`src/rtl/morse_pkg.sv`:
```
// Shared types, glyph ROM and helpers for the Morse letter select path.
// Optional reject threshold is enabled with MORSE_THRESH_EN.
package morse_pkg;

  typedef enum logic [1:0] {
    IDLE,
    SCAN,
    PUSH
  } state_e;

  localparam int NUM_GLYPHS = 26;

  // {g,f,e,d,c,b,a}, letters a..z
  localparam logic [6:0] SEG_TABLE [0:NUM_GLYPHS-1] = '{
    7'h77, 7'h7C, 7'h39, 7'h5E, 7'h79, 7'h71, 7'h3D,
    7'h76, 7'h06, 7'h1E, 7'h75, 7'h38, 7'h15, 7'h54,
    7'h5C, 7'h73, 7'h67, 7'h50, 7'h6D, 7'h78, 7'h3E,
    7'h1C, 7'h2A, 7'h76, 7'h6E, 7'h5B
  };

  function automatic int clog2(input int v);
    int r;
    r = 0;
    while ((1 << r) < v) r++;
    return r;
  endfunction

  // Classes beyond the glyph ROM show a blank digit
  function automatic logic [6:0] seg_of(input int i);
    if (i >= 0 && i < NUM_GLYPHS) return SEG_TABLE[i];
    return 7'h00;
  endfunction

endpackage

```
`src/rtl/morse_fifo.sv`:
```
// Show-ahead synchronous FIFO; head is read straight from storage.
// A push into a full FIFO is accepted only when a pop frees a slot.
module morse_fifo
  import morse_pkg::*;
#(
  parameter int WIDTH = 8,
  parameter int DEPTH = 4,
  localparam int AW = clog2(DEPTH),
  localparam int CW = clog2(DEPTH + 1)
) (
  input  logic             clk,
  input  logic             rst_n,
  input  logic             push,
  input  logic [WIDTH-1:0] wdata,
  input  logic             pop,
  output logic [WIDTH-1:0] rdata,
  output logic             full,
  output logic             empty,
  output logic [CW-1:0]    count
);

  logic [WIDTH-1:0] mem_q [DEPTH];
  logic [AW-1:0]    wp_q;
  logic [AW-1:0]    rp_q;
  logic [CW-1:0]    cnt_q;
  logic             wr;
  logic             rd;

  assign empty = (cnt_q == '0);
  assign full  = (cnt_q == CW'(DEPTH));
  assign count = cnt_q;
  assign rd    = pop && !empty;
  assign wr    = push && (!full || pop);
  assign rdata = empty ? '0 : mem_q[rp_q];

  // Storage, wrapping pointers and occupancy
  always_ff @(posedge clk or negedge rst_n) begin
    if (!rst_n) begin
      for (int i = 0; i < DEPTH; i++) mem_q[i] <= '0;
      wp_q  <= '0;
      rp_q  <= '0;
      cnt_q <= '0;
    end else begin
      if (wr) begin
        mem_q[wp_q] <= wdata;
        wp_q        <= wp_q + AW'(1);
      end
      if (rd) rp_q <= rp_q + AW'(1);
      cnt_q <= cnt_q + CW'(wr) - CW'(rd);
    end
  end

endmodule

```
`src/rtl/morse_letter_select.sv`:
```
// Multi-cycle argmax over neuron scores feeding a letter/glyph FIFO.
// MORSE_THRESH_EN adds a thresh port and reject entries.
module morse_letter_select
  import morse_pkg::*;
#(
  parameter int NUM_CLASSES = 26,
  parameter int SCORE_W     = 8,
  parameter int LANES       = 1,
  parameter int DEPTH       = 4,
  localparam int LETTER_W   = clog2(NUM_CLASSES + 1),
  localparam int CNT_W      = clog2(DEPTH + 1)
) (
  input  logic                           clk,
  input  logic                           rst_n,
  input  logic                           in_valid,
  output logic                           in_ready,
  input  logic [NUM_CLASSES*SCORE_W-1:0] in_scores,
`ifdef MORSE_THRESH_EN
  input  logic [SCORE_W-1:0]             thresh,
`endif
  output logic                           out_valid,
  input  logic                           out_ready,
  output logic [LETTER_W-1:0]            out_letter,
  output logic [6:0]                     out_display,
  output logic                           out_reject,
  output logic [CNT_W-1:0]               fifo_count,
  output logic                           drop_sticky,
  output logic                           ovf_sticky
);

  localparam int PTR_W = clog2(NUM_CLASSES + LANES + 1);
`ifdef MORSE_THRESH_EN
  localparam int FW = LETTER_W + 8;
`else
  localparam int FW = LETTER_W + 7;
`endif

  state_e                         state_q, state_d;
  logic [NUM_CLASSES*SCORE_W-1:0] sc_q, sc_d;
  logic [SCORE_W-1:0]             best_q, best_d;
  logic [LETTER_W-1:0]            idx_q, idx_d;
  logic [PTR_W-1:0]               ptr_q, ptr_d;
  logic                           drop_q, ovf_q;
  logic                           push;
  logic                           full;
  logic                           empty;
  logic [FW-1:0]                  wdata;
  logic [FW-1:0]                  head;
`ifdef MORSE_THRESH_EN
  logic [SCORE_W-1:0]             thr_q, thr_d;
`endif

  assign in_ready    = (state_q == IDLE);
  assign out_valid   = !empty;
  assign drop_sticky = drop_q;
  assign ovf_sticky  = ovf_q;

  // Next state and argmax datapath; ties keep the lower index
  always_comb begin
    state_d = state_q;
    sc_d    = sc_q;
    best_d  = best_q;
    idx_d   = idx_q;
    ptr_d   = ptr_q;
    push    = 1'b0;
`ifdef MORSE_THRESH_EN
    thr_d   = thr_q;
`endif
    unique case (state_q)
      IDLE: begin
        if (in_valid) begin
          sc_d    = in_scores;
          best_d  = in_scores[SCORE_W-1:0];
          idx_d   = '0;
          ptr_d   = PTR_W'(1);
          state_d = SCAN;
`ifdef MORSE_THRESH_EN
          thr_d   = thresh;
`endif
        end
      end
      SCAN: begin
        for (int l = 0; l < LANES; l++) begin
          int p;
          p = int'(ptr_q) + l;
          if (p < NUM_CLASSES) begin
            if (sc_q[p*SCORE_W +: SCORE_W] > best_d) begin
              best_d = sc_q[p*SCORE_W +: SCORE_W];
              idx_d  = LETTER_W'(p);
            end
          end
        end
        ptr_d = ptr_q + PTR_W'(LANES);
        if (int'(ptr_q) + LANES >= NUM_CLASSES) state_d = PUSH;
      end
      PUSH: begin
        push    = 1'b1;
        state_d = IDLE;
      end
      default: state_d = IDLE;
    endcase
  end

  // FSM, captured scores and running best
  always_ff @(posedge clk or negedge rst_n) begin
    if (!rst_n) begin
      state_q <= IDLE;
      sc_q    <= '0;
      best_q  <= '0;
      idx_q   <= '0;
      ptr_q   <= '0;
`ifdef MORSE_THRESH_EN
      thr_q   <= '0;
`endif
    end else begin
      state_q <= state_d;
      sc_q    <= sc_d;
      best_q  <= best_d;
      idx_q   <= idx_d;
      ptr_q   <= ptr_d;
`ifdef MORSE_THRESH_EN
      thr_q   <= thr_d;
`endif
    end
  end

  // Error flags held until reset
  always_ff @(posedge clk or negedge rst_n) begin
    if (!rst_n) begin
      drop_q <= 1'b0;
      ovf_q  <= 1'b0;
    end else begin
      if (in_valid && !in_ready) drop_q <= 1'b1;
      if (push && full && !out_ready) ovf_q <= 1'b1;
    end
  end

`ifdef MORSE_THRESH_EN
  always_comb begin
    wdata = {idx_q, seg_of(int'(idx_q)), 1'b0};
    if (best_q < thr_q)
      wdata = {LETTER_W'(NUM_CLASSES), 7'h00, 1'b1};
  end
  assign {out_letter, out_display, out_reject} = head;
`else
  assign wdata = {idx_q, seg_of(int'(idx_q))};
  assign {out_letter, out_display} = head;
  assign out_reject = 1'b0;
`endif

  morse_fifo #(
    .WIDTH(FW),
    .DEPTH(DEPTH)
  ) u_fifo (
    .clk  (clk),
    .rst_n(rst_n),
    .push (push),
    .wdata(wdata),
    .pop  (out_ready),
    .rdata(head),
    .full (full),
    .empty(empty),
    .count(fifo_count)
  );

endmodule

```
`config.mk`:
```
export PLATFORM = ihp-sg13g2
export DESIGN_NAME = morse_letter_select
export DESIGN_NICKNAME = d
export VERILOG_FILES = /design/src/rtl/morse_pkg.sv /design/src/rtl/morse_fifo.sv /design/src/rtl/morse_letter_select.sv
export SDC_FILE = /design/constraint.sdc
export NUM_CORES = 1
export LEC_CHECK = 0
export BUFFER_PORTS_ARGS = -buffer_cell sg13g2_buf_4
export CORE_ASPECT_RATIO = 1.4
export CORE_UTILIZATION = 58
export CTS_BUF_LIST = sg13g2_buf_4 sg13g2_buf_8
export CTS_CLUSTER_DIAMETER = 120
export DETAILED_ROUTE_END_ITERATION = 7
export PLACE_DENSITY = 0.86
export SLEW_MARGIN = 40
export SYNTH_ARGS = -nofsm -noshare
export SYNTH_HDL_FRONTEND = slang
export SYNTH_SLANG_ARGS = --single-unit
```
`constraint.sdc`:
```
create_clock -name clk -period 2.2 [get_ports clk]
set_input_delay 0.22 -clock clk [delete_from_list [all_inputs] [get_ports clk]]
set_output_delay 0.22 -clock clk [all_outputs]
set_load 0.01 [all_outputs]
```
Yosys cells after proc, flatten, opt, wreduce, memory -nomap -nowiden
Memories as Yosys holds them, arrays and structs flattened.
Cells that the tools add are included.
{ "classes": {"n_bitwise": 3, "shift": 1, "eq_ne": 7, "add_sub_neg": 6, "n_div": 0, "mul": 0, "order_cmp": 8, "muxes": 26, "n_reduce_logical": 18} }
{ "op_table": {"columns": ["op", "count"], "rows": [
  ["208-bit by 9-bit variable part select with 8-bit output", 1],
  ["48-bit bitwise mux", 1],
  ["12-bit 2-to-1 mux", 4],
  ["32-bit by 6-bit greater-or-equal comparator with 1-bit output (second input constant)", 1],
  ["5-bit NOT with 32-bit output", 1],
  ["7-bit 2-to-1 mux", 4],
  ["12-bit binary-select mux with 2-bit select", 1],
  ["12-bit demux with 2-bit select", 1],
  ["8-bit 2-to-1 mux", 3],
  ["5-bit 2-to-1 mux", 4],
  ["5-bit case mux with 2 select lines", 2],
  ["8-bit case mux with 2 select lines", 1],
  ["5-bit less-than comparator (second input constant)", 2],
  ["8-bit greater-than comparator", 1],
  ["2-bit != test (second input constant)", 4],
  ["5-bit by 1-bit adder with 6-bit output (second input constant)", 1],
  ["3-bit greater-or-equal comparator (second input constant)", 2],
  ["6-bit by 5-bit greater-or-equal comparator with 1-bit output (second input constant)", 1],
  ["1-bit logical AND", 6],
  ["2-bit NOT with 3-bit output", 2],
  ["2-bit AND reduction", 3],
  ["5-bit by 1-bit adder with 5-bit output (second input constant)", 1],
  ["2-bit by 1-bit adder with 2-bit output (second input constant)", 2],
  ["1-bit zero test", 4],
  ["other kinds (14)", 16]
]} }
{ "totals": {"mem_count": 1, "reg_bits": 285, "rom_bits": 224, "output_inout_bits": 20, "latchBits": 0, "in_bits": 212, "ram_bits": 0} }
{ "memory_table": {"columns": ["memory", "depth", "word_bits", "read_ports", "rd_ports_with_merged_regs", "wr", "line", "text"], "rows": [
  ["(name not given)", 32, 7, 1, 0, 0, "morse_pkg.sv:30", "if (i >= 0 && i < NUM_GLYPHS) return SEG_TABLE[i];"]
]} }

Logic depth before layout (Yosys ltp)
Gate-level depths: netlist of run 1.
{ "depth": {"depth_word": 7, "ltp_mapped": 17} }

By module
Synthesis of run 1 repeated with hierarchy kept, for this count alone.
{ "hier_totals": {"cells_unflattened": 1046, "area_unflattened_um2": 25326.7} }
{ "modules_own_cells": {"columns": ["module", "seq_area_each_um2", "instances", "cells_per_inst", "area_each_um2"], "rows": [
  ["morse_letter_select", 11267.4, 1, 868, 20558.5],
  ["morse_fifo", 2694.4, 1, 178, 4768.2]
]} }

Worst setup path before layout of run 1
Ideal clock, no wire load.
{ "synth_timing": {"path_type": "reg2reg", "startpoint": "register ptr_q[0]", "endpoint": "register best_q[5]", "setup_time_ns": 0.117, "path_stages_with_launch": 15, "period_less_slack_ns": 1.971, "required_ns": 2.083, "path_slack_ns": 0.229, "path_buffers": 3, "arrival_ns": 1.854, "path_cell_list": "dfrbpq_1 > buf_16 > buf_16 > mux4_1 > nor2b_1 > nor4_1 > a22oi_1 > o21ai_1 > a221oi_1 > nor3_1 > nor4_2 > nor2_2 > buf_8 > or4_1 > and3_1"} }
{ "synth_via": {"elab_chain_len": 4, "word_cells_on_any_way": 9} }
{ "synth_lines": {"columns": ["element", "line", "text"], "rows": [
  ["start: declaration", "morse_letter_select.sv:42", "logic [PTR_W-1:0] ptr_q, ptr_d;"],
  ["start signal: assignment", "morse_letter_select.sv:120", "ptr_q <= ptr_d;"],
  ["208-bit by 9-bit variable part select with 8-bit output", "morse_letter_select.sv:87, morse_letter_select.sv:88", null],
  ["8-bit greater-than comparator or 8-bit 2-to-1 mux (tied branches)", "morse_letter_select.sv:87", "if (sc_q[p*SCORE_W +: SCORE_W] > best_d) begin"],
  ["2-bit != test (no source line) or 8-bit 2-to-1 mux (tied branches)", null, null],
  ["4-bit AND reduction (no source line) or 8-bit case mux with 2 select lines (tied branches)", null, null],
  ["end signal: assignment", "morse_letter_select.sv:118", "best_q <= best_d;"],
  ["end: declaration", "morse_letter_select.sv:40", "logic [SCORE_W-1:0] best_q, best_d;"]
]} }
Several ways; a longest one is shown, not always the timed one. The select of a mux whose other input is x is not followed.
A chain may end at the register's enable or synchronous reset.

Worst setup path in the final report of run 1
{ "layout_timing": {"startpoint": "register ptr_q[0]", "endpoint": "register idx_q[1]"} }
{ "layout_via": {"elab_chain_len": 4, "word_cells_on_any_way": 6} }
{ "layout_lines": {"columns": ["element", "line", "text"], "rows": [
  ["208-bit by 9-bit variable part select with 8-bit output", "morse_letter_select.sv:87", null],
  ["8-bit greater-than comparator", "morse_letter_select.sv:87", null],
  ["2-bit != test (no source line)", null, null],
  ["4-bit AND reduction (no source line) (*)", null, null],
  ["end signal: assignment", "morse_letter_select.sv:119", "idx_q <= idx_d;"],
  ["end: declaration", "morse_letter_select.sv:41", "logic [LETTER_W-1:0] idx_q, idx_d;"]
]} }
Mark *: on every way between the ends. The rest lies on a longest branch, timed or not.

==> flow_summary.json, run 1 <==
{
  "fin_crit_sh_pct": 99.8,
  "setup_violations": 0,
  "dieArea_sq_um": 59900,
  "drt-pass1-iter-count": 4,
  "viasPerCell": 6.75,
  "fin_crit_ns": 2.20,
  "yosysTopAreaCellShare_pct": 55.0,
  "fmax_ghz": 0.455,
  "relSlewSlack_pct": 86.0,
  "num_rows": 65,
  "wl_mm": 53.2,
  "syn_to_final_growth_pct": 21.4,
  "crit_arrival_ns": 2.37,
  "cp-end-kind": "flip-flop",
  "grt_pass1_wl_mm": 78.4,
  "wl_metal2_mm": 29.3,
  "fp.dieH_um": 283,
  "initial_utilization_pct": 58.7,
  "syn_area_per_cell_sq_um": 23.1,
  "netlist-cell-type-count": 38,
  "leakage_uw": 1.07,
  "place_area_sq_um": 29300,
  "worst_slew_pin_slew_ns": 0.350,
  "fin_util_pct": 71.2,
  "clk_pin_slew_ns": 0.03,
  "routedWlPerCell_um": 35.9,
  "netlist_instances": 1099,
  "cts_max_level": 3,
  "startpoint_type": "flip-flop",
  "core-area_sq_um": 43300,
  "grt_pass1_vias": 10300,
  "tap_cells": 0,
  "setup_ws_ns": 0.00338,
  "io_buffers": 230,
  "power_density_nw_per_um2": 711,
  "cts_max_path_buffers": 3,
  "grt_overflow": 0,
  "yosysWarnings": 1,
  "fp.dieW_um": 212,
  "yosysTopAreaCell": "dfrbpq_1",
  "num-nets-final": 1691,
  "max-vdd-ir-drop_uv": 11000,
  "place_hpwl_mm": 42.5,
  "insertion_delay_ns": 0.29,
  "io_pins": 232,
  "final_area_sq_um": 30800,
  "skew_ns": 0.00759,
  "grt_max_degree": 9,
  "crit_fanout": 5,
  "gp_congestion": 0.562,
  "grt_antenna_before_repair": 0,
  "finalHoldViolCount": 0,
  "maxCapViolations": 0,
  "drc_errors": 0,
  "worst-endpoint-required_ns": 2.37,
  "slew_violations": 0,
  "status": "finished, final reports clean",
  "drv_fanout": 0,
  "dp_slack_ns": -0.0821,
  "synth_area_leaders": "dfrbpq_1 (55%), mux2_1 (19%), mux4_1 (7.1%)",
  "vias": 10000,
  "diodes": 0,
  "cts_tree": "built",
  "drive_above_1_share_pct": 23.6,
  "clock-sinks": 285,
  "synth_area_sq_um": 25400,
  "cts_buffers": 45,
  "ys_seq_elements": 285,
  "synth_fp_nets": 1311,
  "drt_iter0_drc": 636,
  "critPathKind": "flip-flop to flip-flop",
  "final_antenna_net_count": 0,
  "synth_seq_area_share_pct": 55.0,
  "route.metal4.wl_mm": 2.17,
  "hp-class": "input port to flip-flop",
  "cts_root_buf": "buf_8",
  "track_usage_pct": 11.5,
  "rsz0062_at_grt": "true",
  "wl_metal3_mm": 21.7
}
[cell usage after synthesis]
master	number
nand2_1	70
nor2_2	2
nor4_1	5
and3_1	13
and2_1	22
o21ai_1	75
buf_4	7
nand2_2	1
nor2b_2	1
buf_2	8
a21oi_1	39
nand4_1	5
nand3b_1	2
nor3_1	8
nor2_1	30
inv_2	1
buf_8	7
nor4_2	1
a21oi_2	1
tielo	1
a221oi_1	7
a22oi_1	23
dfrbpq_1	285
buf_16	4
xor2_1	1
inv_1	17
or3_1	2
nor2b_1	10
a21o_1	16
buf_1	68
mux4_1	47
nand2b_1	21
xnor2_1	8
and4_1	4
or2_1	5
nand3_1	9
mux2_1	266
or4_1	7
[final timing paths]
check / cells past startpoint / to / startpoint / slack [ns]
max: 16 / idx_q[1] / ptr_q[0] / 0.003
min: 2 / sc_q[19] / in_scores[19] / 0.12
max reg2reg: 16 / idx_q[1] / ptr_q[0] / 0.003
min reg2reg: 2 / u_fifo.mem_q[4] / u_fifo.mem_q[4] / 0.28
max in group asynchronous: 5 / sc_q[95] / rst_n / 1.30
min in group asynchronous: 2 / sc_q[42] / rst_n / 0.28
[metrics by stage]
step | total power [uW] | hold WS (ns) | setup TNS, ns | cells
2_1_floorplan | 16400 | 0.262 | 0 | 1099
3_3_place_gp | 18300 | 0.272 | -0.603 | 1418
3_5_place_dp | 18500 | 0.278 | -0.874 | 1418
4_1_cts | 21500 | 0.0898 | 0 | 1469
5_1_grt | 22800 | 0.0807 | -0.945 | 1482
6_report | 21900 | 0.117 | 0 | 1482
[cell families after synthesis]
family	share of synthesized area (%)
buf+inv	4.39
simple gates	7.71
flops	55.0
other cells	0.0286
compound gates	6.31
mux	26.1
xor+xnor	0.514
[worst max-delay path: stages (launching register included)]
cell and delay [ns]:
dfrbpq_2 0.21, buf_8 0.10, buf_16 0.08, mux4_1 0.26, a22oi_1 0.12, and3_1 0.12
a21o_1 0.12, buf_2 0.09, or2_1 0.13, buf_1 0.09, nand2_2 0.06, nor3_2 0.04
nor4_2 0.17, o21ai_1 0.10, o21ai_1 0.11, buf_4 0.13, mux2_1 0.16
[cell type report]
type,instances,area (sq um)
timing repair buffer,427,5180
inverter,18,99.8
fill,1688,12500
tie,1,7.26
multi-input combinational,701,10400
sequential,285,14000
clock buffer,50,1180
[metal layers]
metal / track usage [%] / vias up / share of wire, %
Metal1: - / 5016 / -
Metal2: 30.4 / 4684 / 55
Metal3: 16.6 / 302 / 41
Metal4: 0.613 / 2 / 4.1
Metal5: 0 / - / 0.045
[timing repair]
item | in CTS | in global routing
resized for setup | 7 | 26
hold buffers | 0 | 0
setup endpoints to repair | 13 | 13
endpoints found under the hold margin | 0 | 0
setup buffers | 1 | 13
gates cloned | 0 | 0
pin swaps | 2 | 23
[registers in the layout, summed over array words and instances, names as in the netlist, 3 cells and up]
register / flops
best_q: 8
idx_q: 5
ptr_q: 5
sc_q: 208
u_fifo.count: 3
u_fifo.mem_q: 48
[layout by cell type, fill, tap and decap left out, drive strengths merged]
cell type / count
a21o: 16
a21oi: 40
a221oi: 7
a22oi: 23
and2: 22
and3: 13
and4: 4
buf: 477
dfrbpq: 285
inv: 18
mux2: 266
mux4: 47
nand2: 71
nand2b: 21
nand3: 9
nand3b: 2
nand4: 5
nor2: 32
nor2b: 11
nor3: 8
nor4: 6
o21ai: 75
or2: 5
or3: 2
or4: 7
tielo: 1
xnor2: 8
xor2: 1
[power by group]
| part | total (uW) | internal, uW | switching, uW |
|---|---|---|---|
| registers | 11000 | 10000 | 976 |
| clock network | 2930 | 1670 | 1260 |
| logic | 7970 | 4540 | 3420 |
No activity file was read; power rests on OpenSTA's default activity.
==> inputs of run 2 (changes only) <==
--- a/config.mk
+++ b/config.mk
@@ -11,7 +11,7 @@
 export CTS_BUF_LIST = sg13g2_buf_4 sg13g2_buf_8
 export CTS_CLUSTER_DIAMETER = 120
 export DETAILED_ROUTE_END_ITERATION = 7
-export PLACE_DENSITY = 0.86
+export PLACE_DENSITY = 0.83
 export SLEW_MARGIN = 40
 export SYNTH_ARGS = -nofsm -noshare
 export SYNTH_HDL_FRONTEND = slang
==> run 2 against run 1 <==
  * The flow now finishes with violations (negative setup slack)
  * Register-to-register slack worse by 0.02 ns
  * Critical path depth stayed put
  * Via count hardly changed
  * Largest power group unchanged
==> flow_summary.json, run 2 (synthesis gave the netlist of run 1 again) <==
{
  "num_rows": 65,
  "dieArea_sq_um": 59900,
  "skew_ns": 0.00777,
  "cp-end-kind": "flip-flop",
  "setup_violations": 5,
  "drv_fanout": 0,
  "crit_fanout": 7,
  "crit_arrival_ns": 2.39,
  "grt_max_degree": 9,
  "largest_register": "sc_q",
  "worst_slew_pin_slew_ns": 0.355,
  "final_antenna_net_count": 0,
  "clk_pin_slew_ns": 0.04,
  "grt_overflow": 0,
  "r2r_cells": 16,
  "fmax_ghz": 0.452,
  "io_pins": 232,
  "drt_iter0_drc": 609,
  "place_hpwl_mm": 42.5,
  "fin_crit_sh_pct": 101,
  "worstHoldEndpoint": "sc_q[171]",
  "power.total_uw": 22000,
  "core-area_sq_um": 43300,
  "cts_root_buf": "buf_8",
  "slew_violations": 0,
  "status": "finished, violations left",
  "diodes": 0,
  "worst-endpoint-required_ns": 2.37,
  "drive_above_1_share_pct": 23.0,
  "initial_utilization_pct": 58.7,
  "syn_to_final_growth_pct": 21.9,
  "grt_pass1_wl_mm": 79.1,
  "maxCapViolations": 0,
  "rsz0062_at_grt": "true",
  "io_buffers": 230,
  "grt_antenna_before_repair": 0,
  "clock-sinks": 285,
  "worstReg2RegEnd": "best_q[2]",
  "gp_congestion": 0.594,
  "placed_cells": 1437,
  "critPathKind": "flip-flop to flip-flop",
  "cts_buffers": 45,
  "routedWlPerCell_um": 35.4,
  "grt_pass1_vias": 10400,
  "metal3_usage_pct": 17.0,
  "leakage_uw": 1.05,
  "ctsHoldBuffers": 0,
  "grt-busiest-layer": "Metal2",
  "whs_path_depth": 2,
  "max-vdd-ir-drop_uv": 10700,
  "drt-pass1-iter-count": 5,
  "timing.rr.start": "ptr_q[0]",
  "use_metal4_pct": 0.540,
  "wl_mm": 52.9,
  "cts_max_level": 3,
  "grtUsagemetal2_pct": 30.1,
  "relSlewSlack_pct": 85.8,
  "num-nets-final": 1704,
  "most-common-layout-cells": "dfrbpq_1 (284), mux2_1 (265), buf_4 (235), buf_1 (167), o21ai_1 (75)",
  "startpoint_type": "flip-flop",
  "fin_cells": 1495,
  "reg_top3": "sc_q: 208 flops, u_fifo.mem_q: 48 flops, best_q: 8 flops",
  "cts_max_path_buffers": 3,
  "track_usage_pct": 11.6,
  "layout_commonest_cell": "dfrbpq_1",
  "hp-class": "input port to flip-flop",
  "tap_cells": 0,
  "cts_tree": "built",
  "vias": 10000,
  "largest_reg_flops": 208,
  "failed_checks": "negative setup slack",
  "viasPerCell": 6.70,
  "power_density_nw_per_um2": 712,
  "fp.dieW_um": 212,
  "min_from": "in_scores[171]",
  "fp.dieH_um": 283,
  "fin_crit_ns": 2.21,
  "finalHoldViolCount": 0,
  "insertion_delay_ns": 0.29,
  "reg2reg_setup_slack_ns": -0.01,
  "setup_ws_ns": -0.0142,
  "drc_errors": 0
}
==> run 2: changes by cell type in the layout (fill, tap and decap cells not counted), sizes merged <==
cell	delta
buf	+13
==> run 2: how the worst max path moves through the flow <==
stage                     slack, ns         to  cells past startpoint     start
final                         -0.01  best_q[2]                     16  ptr_q[0]
after global routing          -0.12  best_q[2]                     15  ptr_q[0]
after CTS                     0.007   idx_q[0]                     15  ptr_q[0]
after detailed placement      -0.15  best_q[0]                     16  ptr_q[1]
after global placement        -0.05  best_q[2]                     16  ptr_q[1]
after floorplan                0.23  best_q[5]                     14  ptr_q[0]
==> run 2: final cells by class <==
type	instances	area, sq um
tie	1	7.26
inverter	18	99.8
fill	1705	12300
sequential	285	14000
clock buffer	50	1180
multi-input combinational	701	10400
timing repair buffer	440	5350
==> run 2: where the power goes <==
group          switching, uW  internal, uW  total, uW
combinational           3450          4670       8120
clock                   1250          1670       2930
sequential               960         10000      11000
==> run 2: metal layers <==
layer   part of all wire, %  routed length (um)
Metal2                   54               28800
Metal5                0.032                  17
Metal3                   41               21900
Metal4                  4.1                2150
==> run 2: through the flow <==
stage          hold slack (ns)  utilization (%)  instance area [sq um]  setup TNS (ns)  setup WS, ns
6_report                 0.119             71.5                  31000         -0.0266       -0.0142
5_1_grt                 0.0791             71.5                  31000           -1.40        -0.123
4_1_cts                 0.0964             71.1                  30800               0       0.00706
3_5_place_dp             0.276             68.1                  29500           -1.63        -0.146
3_3_place_gp             0.271             68.1                  29500          -0.649       -0.0539
2_1_floorplan            0.262                -                  25400               0         0.229
==> run 2: repair_timing <==
| action | 4_1_cts | 5_1_grt |
|---|---|---|
| endpoints found under the setup margin | 13 | 13 |
| gates resized for setup | 17 | 22 |
| pin swaps | 1 | 24 |
| setup buffers | 1 | 8 |
==> run 2: critical path, cell delays in order, from the launching register on <==
cell	delay, ns
dfrbpq_2	0.22
buf_8	0.11
buf_16	0.08
mux4_1	0.26
a22oi_1	0.14
and3_1	0.14
a21o_1	0.09
buf_2	0.09
or2_1	0.14
nand2b_1	0.09
o21ai_1	0.12
o21ai_1	0.10
buf_1	0.09
nor2_2	0.13
buf_8	0.12
or4_1	0.09
and3_1	0.10
==> inputs of run 3 (changes only) <==
--- a/config.mk
+++ b/config.mk
@@ -11,7 +11,7 @@
 export CTS_BUF_LIST = sg13g2_buf_4 sg13g2_buf_8
 export CTS_CLUSTER_DIAMETER = 120
 export DETAILED_ROUTE_END_ITERATION = 7
-export PLACE_DENSITY = 0.83
+export PLACE_DENSITY = 0.93
 export SLEW_MARGIN = 40
 export SYNTH_ARGS = -nofsm -noshare
 export SYNTH_HDL_FRONTEND = slang
==> run 3 against run 2 <==
  * The flow still finishes with violations (negative setup slack)
  * Flip-flop and latch count is the same
  * Register-to-register slack about the same
  * Non-clock buffer count decreased by 12
  * Power grew 1.1%
  * Clock power is 2% higher
  * Cell count fell by 0.80%
  * Die area is the same
  * Via count rose by 9.0%
  * Sequential share of layout area grew 0.19 points
  * Clock-buffer cell count unchanged
  * Worst setup slack improved by 0.014 ns
  * Combinational power increased by 1%
  * Critical path type unchanged
  * Highest routed layer unchanged
==> flow_summary.json, run 3 (synthesis gave the netlist of run 1 again) <==
{
  "finalHoldViolCount": 0,
  "dp_slack_ns": -0.102,
  "cts_root_buf": "buf_8",
  "whs_path_depth": 2,
  "worstHoldEndpoint": "sc_q[58]",
  "num-nets-final": 1692,
  "crit_fanout": 8,
  "insertion_delay_ns": 0.29,
  "crit_arrival_ns": 2.37,
  "grt_max_degree": 9,
  "grt_pass1_vias": 10700,
  "dieArea_sq_um": 59900,
  "startpoint_type": "flip-flop",
  "viasPerCell": 7.36,
  "skew_ns": 0.00874,
  "drv_fanout": 0,
  "initial_utilization_pct": 58.7,
  "setup_ws_ns": -0.000390,
  "power_density_nw_per_um2": 722,
  "status": "finished, violations left",
  "path_cells": "buf_16, mux4_1, or2_1, nand4_1, a22oi_1, o21ai_1, a221oi_1, buf_2, o21ai_1, o21ai_1, o21ai_1, o21ai_1, buf_4, mux2_1",
  "final_antenna_net_count": 0,
  "tap_cells": 0,
  "crit_slowest_cell": "mux4_1",
  "place_hpwl_mm": 44.8,
  "cpPeakStageDelay_ns": 0.23,
  "grt_overflow": 0,
  "grt_antenna_before_repair": 0,
  "critPathTopFamily": "compound AO/OA/AOI/OAI gates",
  "placed_cells": 1423,
  "io_buffers": 230,
  "cts_max_path_buffers": 3,
  "cts_max_level": 3,
  "num-fill-cells": 1565,
  "reg_top3": "sc_q: 208 flops, u_fifo.mem_q: 48 flops, best_q: 8 flops",
  "maxCapViolations": 0,
  "crit_buf_inv": 3,
  "r2r_cells": 14,
  "gp_congestion": 0.591,
  "cts_tree": "built",
  "hp-class": "input port to flip-flop",
  "fin_crit_sh_pct": 100,
  "relSlewSlack_pct": 81.1,
  "fmax_ghz": 0.454,
  "fin_cells": 1483,
  "fp.dieH_um": 283,
  "cpMostUsedCell": "o21ai_1",
  "routedWlPerCell_um": 39.9,
  "max-vdd-ir-drop_uv": 11100,
  "largest_reg_flops": 208,
  "worst_slew_pin_slew_ns": 0.473,
  "drc_errors": 0,
  "drive_above_1_share_pct": 23.9,
  "hold_slack_ns": 0.114,
  "rsz0062_at_grt": "true",
  "most-common-layout-cells": "dfrbpq_1 (281), mux2_1 (265), buf_4 (236), buf_1 (152), o21ai_1 (75)",
  "slew_violations": 0,
  "cts_buffers": 45,
  "seq_area_sq_um": 14000,
  "fp.dieW_um": 212,
  "io_pins": 232,
  "leakage_uw": 1.08,
  "timing.rr.start": "ptr_q[1]",
  "worst-endpoint-required_ns": 2.37,
  "core-area_sq_um": 43300,
  "fin_crit_ns": 2.20,
  "critPathKind": "flip-flop to flip-flop",
  "clk_pin_slew_ns": 0.03,
  "wl_mm": 59.2,
  "cp-end-kind": "flip-flop",
  "failed_checks": "negative setup slack",
  "min_from": "in_scores[58]",
  "clock-sinks": 285,
  "drt_iter0_drc": 1039,
  "reg2reg_setup_slack_ns": -0.0004,
  "multi_input_area_sq_um": 10400,
  "diodes": 0,
  "largest_register": "sc_q",
  "layout_commonest_cell": "dfrbpq_1",
  "syn_to_final_growth_pct": 21.5,
  "track_usage_pct": 12.7,
  "worstReg2RegEnd": "idx_q[4]",
  "grt_pass1_wl_mm": 85.9,
  "num_rows": 65,
  "drt-pass1-iter-count": 5,
  "vias": 10900,
  "setup_violations": 1
}
==> run 3: changes by cell type in the layout (fill, tap and decap cells not counted), sizes merged <==
cell	delta
buf	-12
==> run 3: worst max-delay path by stage <==
stage	startpoint	to	slack [ns]	cells past startpoint
6_report	ptr_q[1]	idx_q[4]	-0.0004	14
2_1_floorplan	ptr_q[0]	best_q[5]	0.23	14
3_3_place_gp	ptr_q[0]	best_q[6]	-0.02	14
5_1_grt	ptr_q[2]	idx_q[3]	-0.07	15
4_1_cts	ptr_q[0]	idx_q[4]	0.01	15
3_5_place_dp	ptr_q[0]	best_q[2]	-0.10	15
==> run 3: layer usage <==
layer | up-vias | wire (um) | global-route usage [%]
Metal1 | 5034 | - | -
Metal2 | 5222 | 31400 | 34.3
Metal3 | 644 | 23000 | 17.4
Metal4 | 10 | 4820 | 0.963
Metal5 | - | 25 | 0
==> run 3: where the power goes <==
| group | total (uW) | internal (uW) | switching (uW) |
|---|---|---|---|
| registers | 11100 | 10000 | 1070 |
| clock network | 2980 | 1670 | 1300 |
| logic | 8210 | 4540 | 3660 |
==> run 3: cell type report <==
cell class | instances | area share (%)
clock buffer | 50 | 3.82
inverter | 18 | 0.324
multi-input combinational | 701 | 33.7
sequential | 285 | 45.3
tie | 1 | 0.0235
timing repair buffer | 428 | 16.8
==> run 3: metrics by stage <==
stage | instance area (sq um) | total power [uW] | TNS (ns) | util (%)
3_3_place_gp | 29300 | 18200 | -0.188 | 67.8
6_report | 30800 | 22300 | -0.000390 | 71.3
3_5_place_dp | 29300 | 18600 | -1.01 | 67.8
4_1_cts | 30600 | 21700 | 0 | 70.6
5_1_grt | 30800 | 23000 | -0.458 | 71.3
2_1_floorplan | 25400 | 16400 | 0 | -
==> run 3: what timing repair did <==
action,in CTS,in global routing
gates resized for setup,10,36
hold buffers,0,0
endpoints found under the setup margin,13,13
pin swaps,1,20
setup buffers,2,8
